## config.mk

```make
export PLATFORM = asap7
export DESIGN_NAME = dpi_exporter_group_buffer_flat
export DESIGN_NICKNAME = d
export VERILOG_FILES = /design/src/rtl/dpi_exporter_group_buffer_if.sv /design/src/rtl/dpi_exporter_group_buffer.sv /design/src/flat_wrapper.sv
export SDC_FILE = /design/constraint.sdc
export NUM_CORES = 1
export LEC_CHECK = 0
export ABC_AREA = 1
export BUFFER_PORTS_ARGS = -buffer_cell BUFx2_ASAP7_75t_R
export CAP_MARGIN = 20
export CORE_ASPECT_RATIO = 0.8
export CORE_MARGIN = 1.5
export CORE_UTILIZATION = 50
export CORNER = BC
export CTS_CLUSTER_SIZE = 12
export DETAILED_ROUTE_END_ITERATION = 12
export GPL_TIMING_DRIVEN = 0
export PLACE_DENSITY = 0.74
export SYNTH_ARGS = -nofsm -noshare
export SYNTH_HDL_FRONTEND = slang
export SYNTH_SLANG_ARGS = --single-unit
```

## constraint.sdc

```tcl
# times in ps, capacitances in fF
create_clock -name clock -period 260 [get_ports clock]
set_clock_uncertainty 5 [all_clocks]
set_input_delay 13 -clock clock [delete_from_list [all_inputs] [get_ports clock]]
set_output_delay 13 -clock clock [all_outputs]
set_load 2 [all_outputs]
```

## src/rtl/dpi_exporter_group_buffer_if.sv

```systemverilog
// Head-of-queue handshake for the exporter group buffer.
// The buffer drives the head entry; the exporter tick consumes it with ready.
interface dpi_exporter_group_buffer_if #(
    parameter int DATA_W  = 64,
    parameter int TRIG_W  = 2,
    parameter int STAMP_W = 32
);
    logic               out_valid;
    logic               out_ready;
    logic [DATA_W-1:0]  out_data;
    logic [TRIG_W-1:0]  out_trig;
    logic [STAMP_W-1:0] out_stamp;

    // Buffer side: presents the head entry and observes the consumer's ready
    modport master (
        output out_valid,
        output out_data,
        output out_trig,
        output out_stamp,
        input  out_ready
    );

    // Consumer side: observes the head entry and accepts it with ready
    modport slave (
        input  out_valid,
        input  out_data,
        input  out_trig,
        input  out_stamp,
        output out_ready
    );
endinterface

```

## src/rtl/dpi_exporter_group_buffer.sv

```systemverilog
// Front end for one exporter sensitive group.
// Samples the packed group whenever a trigger bit changes or is high,
// stamps the sample with a free-running cycle count and queues it in a
// show-ahead FIFO so the exporter tick can drain bursts without loss.
module dpi_exporter_group_buffer #(
    parameter int DATA_W  = 64,
    parameter int TRIG_W  = 2,
    parameter int DEPTH   = 8,
    parameter int STAMP_W = 32,
    parameter int OVF_W   = 16
) (
    input  logic                      clock,
    input  logic                      reset,
    input  logic                      en,
    input  logic [TRIG_W-1:0]         trig,
    input  logic [DATA_W-1:0]         data,
    dpi_exporter_group_buffer_if.master head,
    output logic [$clog2(DEPTH):0]    count,
    output logic                      full,
    output logic                      empty,
    output logic [OVF_W-1:0]          overflow_cnt
);

    localparam int PTR_W = $clog2(DEPTH);
    localparam int CNT_W = PTR_W + 1;
    localparam logic [CNT_W-1:0] FULL_COUNT = CNT_W'(DEPTH);
    localparam logic [OVF_W-1:0] OVF_MAX    = {OVF_W{1'b1}};

    logic [STAMP_W-1:0] stamp;
    logic [TRIG_W-1:0]  trig_last;
    logic [PTR_W-1:0]   wr_ptr;
    logic [PTR_W-1:0]   rd_ptr;

    logic [DATA_W-1:0]  mem_data  [DEPTH];
    logic [TRIG_W-1:0]  mem_trig  [DEPTH];
    logic [STAMP_W-1:0] mem_stamp [DEPTH];

    logic fire;
    logic pop;
    logic push_accepted;
    logic drop;

    // A trigger change (either direction) or any high trigger fires the group
    assign fire = en & ((|(trig ^ trig_last)) | (|trig));

    assign empty = (count == '0);
    assign full  = (count == FULL_COUNT);

    // A full FIFO can still take a sample when the head leaves in the same cycle
    assign pop           = ~empty & head.out_ready;
    assign push_accepted = fire & (~full | pop);
    assign drop          = fire & full & ~pop;

    // Show-ahead head; an empty FIFO presents zeros rather than stale entries
    assign head.out_valid = ~empty;
    assign head.out_data  = empty ? '0 : mem_data[rd_ptr];
    assign head.out_trig  = empty ? '0 : mem_trig[rd_ptr];
    assign head.out_stamp = empty ? '0 : mem_stamp[rd_ptr];

    // Free-running cycle stamp and trigger history, both independent of en
    always_ff @(posedge clock or negedge reset) begin
        if (!reset) begin
            stamp     <= '0;
            trig_last <= '0;
        end else begin
            stamp     <= stamp + STAMP_W'(1);
            trig_last <= trig;
        end
    end

    // Pointer and occupancy bookkeeping; pointers wrap naturally at DEPTH
    always_ff @(posedge clock or negedge reset) begin
        if (!reset) begin
            wr_ptr <= '0;
            rd_ptr <= '0;
            count  <= '0;
        end else begin
            if (push_accepted) begin
                wr_ptr <= wr_ptr + PTR_W'(1);
            end
            if (pop) begin
                rd_ptr <= rd_ptr + PTR_W'(1);
            end
            case ({push_accepted, pop})
                2'b10:   count <= count + CNT_W'(1);
                2'b01:   count <= count - CNT_W'(1);
                default: count <= count;
            endcase
        end
    end

    // Saturating count of samples lost to a full FIFO
    always_ff @(posedge clock or negedge reset) begin
        if (!reset) begin
            overflow_cnt <= '0;
        end else if (drop && (overflow_cnt != OVF_MAX)) begin
            overflow_cnt <= overflow_cnt + OVF_W'(1);
        end
    end

    // Entry storage; contents need no reset because empty masks the head
    always_ff @(posedge clock) begin
        if (push_accepted) begin
            mem_data[wr_ptr]  <= data;
            mem_trig[wr_ptr]  <= trig;
            mem_stamp[wr_ptr] <= stamp;
        end
    end

endmodule

```

## src/flat_wrapper.sv

```systemverilog
// flat-port wrapper written by rule: the top's interface ports become plain ports
module dpi_exporter_group_buffer_flat 
#(
    parameter int DATA_W  = 64,
    parameter int TRIG_W  = 2,
    parameter int DEPTH   = 8,
    parameter int STAMP_W = 32,
    parameter int OVF_W   = 16
)
  (clock, reset, en, trig, data, count, full, empty, overflow_cnt, head_out_valid, head_out_data, head_out_trig, head_out_stamp, head_out_ready);
  dpi_exporter_group_buffer_if #(.DATA_W(DATA_W), .TRIG_W(TRIG_W), .STAMP_W(STAMP_W)) head_i ();
  input  logic clock;
  input  logic reset;
  input  logic en;
  input  logic [TRIG_W-1:0] trig;
  input  logic [DATA_W-1:0] data;
  output logic [$clog2(DEPTH):0] count;
  output logic full;
  output logic empty;
  output logic [OVF_W-1:0] overflow_cnt;
  output wire logic [$bits(head_i.out_valid)-1:0] head_out_valid;
  output wire logic [$bits(head_i.out_data)-1:0] head_out_data;
  output wire logic [$bits(head_i.out_trig)-1:0] head_out_trig;
  output wire logic [$bits(head_i.out_stamp)-1:0] head_out_stamp;
  input wire logic [$bits(head_i.out_ready)-1:0] head_out_ready;
  assign head_out_valid = head_i.out_valid;
  assign head_out_data = head_i.out_data;
  assign head_out_trig = head_i.out_trig;
  assign head_out_stamp = head_i.out_stamp;
  assign head_i.out_ready = head_out_ready;
  dpi_exporter_group_buffer #(.DATA_W(DATA_W), .TRIG_W(TRIG_W), .DEPTH(DEPTH), .STAMP_W(STAMP_W), .OVF_W(OVF_W)) u_core (.clock(clock), .reset(reset), .en(en), .trig(trig), .data(data), .head(head_i), .count(count), .full(full), .empty(empty), .overflow_cnt(overflow_cnt));
endmodule
```

==> flow_metrics.env, run 1 <==
export IMPL_overflow=0
export IMPL_hold_viol=0
export IMPL_ios=191
export IMPL_synth_distinct_cells=30
export IMPL_yosys_warnings=1
export IMPL_required_ps=242
export IMPL_rr_startpoint="u_core.count[0]$_DFFE_PN0P_"
export IMPL_dieArea_um2=1333
export IMPL_place_congestion=0.5934
export IMPL_maxSlewViolCount=0
export IMPL_cap_violations=0
export IMPL_whs_ps=9.346
export IMPL_cts_tree="built"
export IMPL_r2r_setup_slack_ps=-11
export IMPL_die_h_um=32.95
export IMPL_worstReg2RegEnd="u_core.mem_data[4][32]$_DFFE_PP_"
export IMPL_clkSinkCount=844
export IMPL_worstSetupStartpoint="u_core.rd_ptr[0]$_DFFE_PN0P_"
export IMPL_final_util_pct=58.46
export IMPL_wl_um=14620
export IMPL_violations="setup timing"
export IMPL_htree_levels=3
export IMPL_crit_arrival_ps=293
export IMPL_clk_latency_ps=82
export IMPL_timing_fmax_mhz=3214
export IMPL_grt_pass1_wl_um=21200
export IMPL_port_buffers=190
export IMPL_post_dp_cell_area_um2=585.2
export IMPL_irDropWorstVdd_mv=18.57
export IMPL_synth_seq_area_share_pct=44.83
export IMPL_root_buffer="BUFx8"
export IMPL_core_area_um2=1111
export IMPL_final_area_um2=649.7
export IMPL_start_kind="register"
export IMPL_fp_row_count=110
export IMPL_drtIter0Drc=979
export IMPL_syn_inst=4222
export IMPL_crit_chain="INVx2, NOR2x2, BUFx6f, BUFx6f, AO221x1, OA21x2, OA21x2, BUFx2"
export IMPL_numCtsBuffers=80
export IMPL_synth_area_top_cells="DFFHQNx1, OA21x2, NAND2x1, AO221x1, AOI21x1"
export IMPL_crit_type="register to output port"
export IMPL_setup_viol=407
export IMPL_grt_start_max_net_pins=61
export IMPL_cpMaxStageDelayCell="DFFASRHQNx1"
export IMPL_endpoint_kind="output port"
export IMPL_hpwl_um=9901
export IMPL_drive_above_1_share_pct=40.26
export IMPL_pre_cts_ws_ps=-35.85
export IMPL_routed_via_density=7.924
export IMPL_synth_top_cell_by_area="DFFHQNx1"
export IMPL_syn_cell_area_um2=560.7
export IMPL_start_util_pct=50.45
export IMPL_leakage_nw=395.5
export IMPL_fillers=5485
export IMPL_syn_avg_cell_area_um2=0.1328
export IMPL_final_nets=4999
export IMPL_die_w_um=40.44
export IMPL_via_count=41395
export IMPL_min_path_type="input pin to asynchronous set/reset pin"
export IMPL_worst_slack_ps=-51.09
export IMPL_fin_cells=5224
export IMPL_relSlewSlack_pct=26.48
export IMPL_fin_crit_ps=311.1
export IMPL_clk_pin_slew_ps=13
export IMPL_crit_fanout=10
export IMPL_status="finished with violations"
export IMPL_grt_pass1_vias=35835
export IMPL_max_stage_delay_ps=49
export IMPL_wl_per_cell_um=2.799
export IMPL_drcViolationCount=0
export IMPL_clock_path_buffers=3
export IMPL_antenna_cells=0
export IMPL_min_period_over_period_pct=119.7
export IMPL_synth_top_area_share_pct=40.77
export IMPL_tightest_slew_ps=235.3
export IMPL_placedCellCount=4747
export IMPL_rsz0062_at_grt="true"
export IMPL_track_usage_pct=12.82
export IMPL_first_pass_iters=6
export IMPL_ff2ff_path_depth=10
export IMPL_ys_ff_latch=844
export IMPL_cellPowerDensity_nw_per_um2=44530
export IMPL_postRouteAntennaNets=0
export IMPL_area_growth_pct=15.87
[layer usage]
metal	GRT usage, %	wire (µm)	vias up
M4	3.548	1955	316
M1	-	-	15269
M6	0	4	0
M3	24.63	6622	2864
M7	0	0	-
M2	32.64	5717	22944
M5	1.911	322	2
[critical path: cells and delay by family (launching register included)]
family          cells  cell delay (ps)
flops               1               49
buf+inv             4               75
simple gates        1               20
compound gates      3               56
[how the worst max path moves through the flow]
stage	endpoint	slack (ps)
4_1_cts	head_out_data[61]	-52
3_3_place_gp	u_core.mem_data[6][43]$_DFFE_PP_	-36
5_1_grt	head_out_data[42]	-59
6_report	head_out_data[61]	-51
3_5_place_dp	u_core.mem_data[6][43]$_DFFE_PP_	-36
2_1_floorplan	u_core.mem_stamp[0][28]$_DFFE_PP_	26
[sequential cells by signal, indices dropped and copies added (netlist names)]
| name | cells |
|---|---|
| u_core.count | 4 |
| u_core.overflow_cnt | 16 |
| u_core.stamp | 32 |
| u_core.mem_trig | 16 |
| u_core.rd_ptr | 3 |
| u_core.mem_stamp | 256 |
| u_core.wr_ptr | 3 |
| u_core.trig_last | 2 |
| u_core.mem_data | 512 |
[stage by stage]
stage | setup TNS [ps] | power, mW
after floorplan | 0 | 20.77
after global placement | -12992 | 23.23
after detailed placement | -12885 | 23.30
after CTS | -4560 | 28.57
after global routing | -8590 | 29.69
final | -5327 | 28.93
[kinds of logic after synthesis]
group,share of synthesized area (%)
adders and majority gates,0.03640
xor gates and xnor gates,1.001
and+or+nand+nor,14.44
buffers and inverters,8.513
other,0.007801
DFF,44.83
AOI/OAI and AO/OA,31.18
[power breakdown]
| group | switching, mW | internal, mW | total [mW] | leakage [nW] |
|---|---|---|---|---|
| registers | 1.52 | 8.67 | 10.2 | 120 |
| logic | 6.43 | 7.48 | 13.9 | 248 |
| clock network | 1.96 | 2.87 | 4.83 | 26.9 |
| total | 9.91 | 19.0 | 28.9 | 396 |
[Yosys cell counts (all sizes together)]
library cell / count
AO21: 202
INV: 487
AND3: 26
AND2: 11
NAND2: 812
OA21: 930
XNOR2: 3
DFFHQN: 784
DFFASRHQN: 60
NOR3: 5
XOR2: 32
AOI21: 198
AOI211: 1
OAI21: 89
NOR2: 46
AND4: 3
BUF: 329
NAND3: 6
AO221: 196
FA: 1
TIEHI: 1
[cell type report]
cell class,instances,area (µm²),area share (%)
buffer,329,33.68,5.184
clock buffer,99,26.73,4.113
clock inverter,3,0.8456,0.1302
inverter,487,21.39,3.292
multi-input combinational,2561,262.2,40.35
sequential,844,251.4,38.69
tap,276,8.048,1.239
tie,60,2.624,0.4039
timing repair buffer,565,42.88,6.600
[cells in the final DEF (no fill, tap or decap), types with 9 or more instances in the layout]
cell,count
BUFx4f,37
INVx1,483
AOI21x1,198
NOR2x1,43
NAND2x1,802
OAI21x1,89
DFFASRHQNx1,60
AO221x1,196
BUFx6f,69
BUFx2,647
AO21x1,202
BUFx3,141
TIEHIx1,60
DFFHQNx1,784
AND3x1,23
OA21x2,930
BUFx16f,75
BUFx12f,14
AND2x2,10
XOR2x2,32
BUFx8,9
NAND2x2,10
[what timing repair did]
action	in CTS	in global routing
gates cloned	4	6
pin swaps	5	29
endpoints found under the hold margin	606	0
gates resized for setup	242	104
setup buffers	13	5
endpoints found under the setup margin	842	658
hold buffers	347	0
Power figures use the tool's default switching activity.
==> inputs of run 2 (changes only) <==
- SETUP_SLACK_MARGIN: default -> 20.0
==> flow_metrics.env, run 2 (synthesis results as in run 1) <==
export IMPL_final_common_cell="OA21x2"
export IMPL_hpwl_um=9901
export IMPL_numCtsBuffers=80
export IMPL_die_h_um=32.95
export IMPL_m3_length_um=6677
export IMPL_min_period_over_period_pct=119.0
export IMPL_irDropWorstVdd_mv=18.50
export IMPL_track_usage_pct=12.84
export IMPL_htree_levels=3
export IMPL_via_count=41439
export IMPL_top_layer="M5"
export IMPL_wl_per_cell_um=2.798
export IMPL_min_path_type="input pin to asynchronous set/reset pin"
export IMPL_hold_viol=0
export IMPL_crit_arrival_ps=292
export IMPL_wl_um=14630
export IMPL_crit_chain="BUFx6f, NOR2x2, BUFx6f, BUFx6f, AO221x1, OA21x2, OA21x2, BUFx2"
export IMPL_place_congestion=0.5934
export IMPL_p_sw_mw=9.914
export IMPL_layout_common_cells="OA21x2, NAND2x1, DFFHQNx1, BUFx2, INVx1"
export IMPL_fin_tns_setup_ps=-5140
export IMPL_grt_pass1_wl_um=21200
export IMPL_setup_viol=396
export IMPL_area_growth_pct=16.01
export IMPL_p_int_mw=19.04
export IMPL_port_buffers=190
export IMPL_crit_type="register to output port"
export IMPL_whs_ps=4.120
export IMPL_grt_start_max_net_pins=61
export IMPL_clk_pin_slew_ps=13
export IMPL_final_util_pct=58.53
export IMPL_grt_pass1_vias=35815
export IMPL_p_clk_share_pct=16.7
export IMPL_clk_latency_ps=83
export IMPL_ff2ff_path_depth=9
export IMPL_tightest_slew_ps=252.9
export IMPL_antenna_cells=0
export IMPL_postRouteAntennaNets=0
export IMPL_maxSlewViolCount=0
export IMPL_violations="setup timing"
export IMPL_fin_crit_ps=309.5
export IMPL_cap_violations=0
export IMPL_fp_row_count=110
export IMPL_worst_slack_ps=-49.51
export IMPL_fillers=5466
export IMPL_start_util_pct=50.45
export IMPL_clock_path_buffers=3
export IMPL_relSlewSlack_pct=20.97
export IMPL_largestRegisters="u_core.mem_data (512), u_core.mem_stamp (256), u_core.stamp (32)"
export IMPL_routed_via_density=7.926
export IMPL_rsz0062_at_grt="true"
export IMPL_power_share_combinational_pct=48.1
export IMPL_largest_reg_flops=512
export IMPL_crit_fanout=10
export IMPL_clkSinkCount=844
export IMPL_status="finished with violations"
export IMPL_final_nets=5003
export IMPL_cpMaxStageDelayCell="DFFASRHQNx1"
export IMPL_max_stage_delay_ps=49
export IMPL_core_area_um2=1111
export IMPL_fin_cells=5228
export IMPL_cts_tree="built"
export IMPL_endpoint_kind="output port"
export IMPL_root_buffer="BUFx8"
export IMPL_required_ps=242
export IMPL_ios=191
export IMPL_start_kind="register"
export IMPL_seq_power_share_pct=35.2
export IMPL_drcViolationCount=0
export IMPL_overflow=0
export IMPL_dieArea_um2=1333
export IMPL_worstReg2RegEnd="u_core.mem_data[1][28]$_DFFE_PP_"
export IMPL_timing_fmax_mhz=3231
export IMPL_cellPowerDensity_nw_per_um2=44510
export IMPL_r2r_setup_slack_ps=-10
export IMPL_leakage_nw=396.8
export IMPL_swShare_pct=34.24
export IMPL_placedCellCount=4747
export IMPL_drive_above_1_share_pct=40.35
export IMPL_largest_register="u_core.mem_data"
export IMPL_crit_top_cell="BUFx6f"
export IMPL_rr_startpoint="u_core.count[0]$_DFFE_PN0P_"
export IMPL_wl_m4_um=1957
export IMPL_first_pass_iters=5
export IMPL_m2_length_um=5660
export IMPL_die_w_um=40.44
export IMPL_critPathBufInv=4
export IMPL_cp_top_family="buffers and inverters"
export IMPL_drtIter0Drc=1039
[run 2: worst max path at each step]
stage / start / endpoint / slack [ps] / cells past startpoint
after global placement: u_core.count[2]$_DFFE_PN0P_ / u_core.mem_data[6][43]$_DFFE_PP_ / -36 / 9
after global routing: u_core.rd_ptr[0]$_DFFE_PN0P_ / head_out_data[49] / -59 / 8
after CTS: u_core.rd_ptr[0]$_DFFE_PN0P_ / head_out_data[61] / -52 / 8
final: u_core.rd_ptr[0]$_DFFE_PN0P_ / head_out_data[42] / -50 / 8
after floorplan: u_core.count[2]$_DFFE_PN0P_ / u_core.mem_stamp[0][28]$_DFFE_PP_ / 26 / 10
after detailed placement: u_core.count[2]$_DFFE_PN0P_ / u_core.mem_data[6][43]$_DFFE_PP_ / -36 / 9
[run 2: through the flow]
stage	area, µm²	setup WS, ps	power [mW]
floorplan	563.3	25.57	20.77
global placement	585.2	-35.92	23.23
detailed placement	585.2	-35.85	23.30
CTS	647.0	-52.41	28.61
global route	650.5	-58.51	29.71
finish	650.5	-49.51	28.96
[run 2: area by class of cell]
cell class | instances | area [µm²] | area share [%]
Sequential cell | 844 | 251.4 | 38.64
Clock buffer | 99 | 26.73 | 4.108
Tap cell | 276 | 8.048 | 1.237
Timing Repair Buffer | 569 | 43.13 | 6.630
Buffer | 329 | 34.13 | 5.247
Multi-Input combinational cell | 2561 | 262.3 | 40.32
Clock inverter | 3 | 0.8456 | 0.1300
Inverter | 487 | 21.39 | 3.288
Tie cell | 60 | 2.624 | 0.4034
[run 2: worst reg2reg max path, delay by kind of cell, from the launching register on]
family / cells / stage delay [ps]
AO/OA/AOI/OAI: 1 / 17
buffers and inverters: 2 / 66
flip-flops: 1 / 44
AND/OR/NAND/NOR: 6 / 121
[run 2: timing repair]
item                                   4_1_cts  5_1_grt
resized for setup                          257       99
gates cloned                                 4        4
setup endpoints to repair                  914      913
pin swaps                                    8       28
setup buffers                               23        0
endpoints found under the hold margin      606        0
hold buffers                               348        0
[run 2: power groups by stage]
| stage | combinational (mW) | sequential (mW) | clock (mW) |
|---|---|---|---|
| after detailed placement | 13.0 | 10.3 | 0 |
| after global placement | 12.9 | 10.3 | 0 |
| final | 13.9 | 10.2 | 4.83 |
| after global routing | 14.4 | 10.3 | 4.99 |
| after floorplan | 10.6 | 10.2 | 0 |
| after CTS | 13.6 | 10.2 | 4.82 |
[run 2: metal layers]
metal,GRT usage [%],vias to the layer above
M7,0,-
M5,1.953,0
M2,32.61,22925
M3,24.70,2919
M6,0,0
M1,-,15277
M4,3.520,318
==> inputs of run 3 (changes only) <==
- RECOVER_POWER: default -> 100
==> flow_metrics.env, run 3 (synthesis results as in run 1) <==
export IMPL_status="finished with violations"
export IMPL_violations="setup timing"
export IMPL_crit_arrival_ps=292
export IMPL_hpwl_um=9901
export IMPL_min_period_over_period_pct=119.2
export IMPL_routed_via_density=7.893
export IMPL_fp_row_count=110
export IMPL_core_area_um2=1111
export IMPL_wl_um=14600
export IMPL_cellPowerDensity_nw_per_um2=44510
export IMPL_crit_fanout=10
export IMPL_die_h_um=32.95
export IMPL_relSlewSlack_pct=21.68
export IMPL_area_growth_pct=15.98
export IMPL_numCtsBuffers=80
export IMPL_post_dp_cell_area_um2=585.2
export IMPL_setup_viol=582
export IMPL_drtIter0Drc=1056
export IMPL_p_int_mw=19.04
export IMPL_worst_slack_ps=-49.99
export IMPL_clk_pin_slew_ps=13
export IMPL_required_ps=242
export IMPL_rsz0062_at_grt="true"
export IMPL_endpoint_kind="output port"
export IMPL_layout_common_cells="OA21x2, NAND2x1, DFFHQNx1, BUFx2, INVx1"
export IMPL_htree_levels=3
export IMPL_root_buffer="BUFx8"
export IMPL_postRouteAntennaNets=0
export IMPL_whs_ps=4.103
export IMPL_overflow=0
export IMPL_die_w_um=40.44
export IMPL_ios=191
export IMPL_cp_endpoint="head_out_data[42]"
export IMPL_swShare_pct=34.23
export IMPL_drcViolationCount=0
export IMPL_timing_fmax_mhz=3226
export IMPL_clk_latency_ps=82
export IMPL_start_kind="register"
export IMPL_hold_viol=0
export IMPL_rr_startpoint="u_core.stamp[0]$_DFF_PN0_"
export IMPL_ff2ff_path_depth=7
export IMPL_largest_register="u_core.mem_data"
export IMPL_dieArea_um2=1333
export IMPL_power_share_combinational_pct=48.1
export IMPL_fin_tns_setup_ps=-6522
export IMPL_antenna_cells=0
export IMPL_maxSlewViolCount=0
export IMPL_p_sw_mw=9.907
export IMPL_grt_pass1_wl_um=21200
export IMPL_grt_start_max_net_pins=61
export IMPL_crit_type="register to output port"
export IMPL_final_area_um2=650.3
export IMPL_leakage_nw=396.5
export IMPL_clock_path_buffers=3
export IMPL_via_count=41266
export IMPL_worstReg2RegEnd="u_core.stamp[23]$_DFF_PN0_"
export IMPL_clkSinkCount=844
export IMPL_fin_crit_ps=310.0
export IMPL_place_congestion=0.5934
export IMPL_largestRegisters="u_core.mem_data (512), u_core.mem_stamp (256), u_core.stamp (32)"
export IMPL_grt_pass1_vias=35815
export IMPL_track_usage_pct=12.84
export IMPL_seq_power_share_pct=35.2
export IMPL_final_common_cell="OA21x2"
export IMPL_port_buffers=190
export IMPL_totalPowerFinal_mw=28.95
export IMPL_drive_above_1_share_pct=40.31
export IMPL_first_pass_iters=5
export IMPL_start_util_pct=50.45
export IMPL_cap_violations=0
export IMPL_cts_tree="built"
export IMPL_largest_reg_flops=512
export IMPL_wl_per_cell_um=2.793
export IMPL_irDropWorstVdd_mv=18.54
export IMPL_p_clk_share_pct=16.7
export IMPL_worstSetupStartpoint="u_core.rd_ptr[0]$_DFFE_PN0P_"
export IMPL_min_path_type="input pin to asynchronous set/reset pin"
export IMPL_tightest_slew_ps=250.6
export IMPL_fillers=5470
export IMPL_r2r_setup_slack_ps=-15
export IMPL_final_nets=5003
==> run 3: metal layers <==
layer | GRT usage (%) | wire length, µm | vias up
M1 | - | - | 15277
M2 | 32.61 | 5652 | 22753
M3 | 24.70 | 6666 | 2918
M4 | 3.520 | 1949 | 318
M5 | 1.953 | 336 | 0
M6 | 0 | 0 | 0
M7 | 0 | 0 | -
==> run 3: power by group through the flow <==
stage	logic (mW)	registers, mW	clock network [mW]
final	13.9	10.2	4.82
after global routing	14.4	10.3	4.99
after CTS	13.6	10.2	4.82
after detailed placement	13.0	10.3	0
after global placement	12.9	10.3	0
after floorplan	10.6	10.2	0
==> run 3: final cells by class <==
type                    count  area, µm²  share of cell area (%)
inverters                 487      21.37                   3.287
clock buffers              99      26.73                   4.109
clock inverters             3     0.8456                  0.1300
repair buffers            569      43.11                   6.629
well taps                 276      8.048                   1.238
plain buffers             329      34.09                   5.242
flip-flops and latches    844      251.4                   38.65
multi-input cells        2561      262.2                   40.31
tie cells                  60      2.624                  0.4035
==> run 3: what timing repair did <==
action,in CTS,in global routing
resized for setup,257,99
setup buffers,23,0
setup endpoints to repair,914,913
hold buffers,348,0
pin swaps,8,28
cloned,4,4
endpoints found under the hold margin,606,0
==> run 3: worst min path at each step <==
stage | from | endpoint | cells after the start
2_1_floorplan | reset | u_core.count[0]$_DFFE_PN0P_ | 0
3_3_place_gp | trig[0] | u_core.trig_last[0]$_DFF_PN0_ | 1
3_5_place_dp | trig[0] | u_core.trig_last[0]$_DFF_PN0_ | 1
4_1_cts | data[49] | u_core.mem_data[3][49]$_DFFE_PP_ | 7
5_1_grt | data[46] | u_core.mem_data[7][46]$_DFFE_PP_ | 7
6_report | reset | u_core.overflow_cnt[1]$_DFFE_PN0P_ | 5
==> run 3: critical path, cell delays in order, from the launching register on <==
cell,delay [ps]
DFFASRHQNx1,49
BUFx6f,20
NOR2x2,15
BUFx6f,21
BUFx6f,18
AO221x1,24
OA21x2,17
OA21x2,16
BUFx2,15
==> run 3: metrics by stage <==
step / instances / setup WS [ps] / util [%]
after floorplan: 4281 / 25.57 / -
after global placement: 4747 / -35.92 / 52.65
after detailed placement: 4747 / -35.85 / 52.65
after CTS: 5224 / -52.41 / 58.21
after global routing: 5228 / -58.51 / 58.51
final: 5228 / -49.99 / 58.51
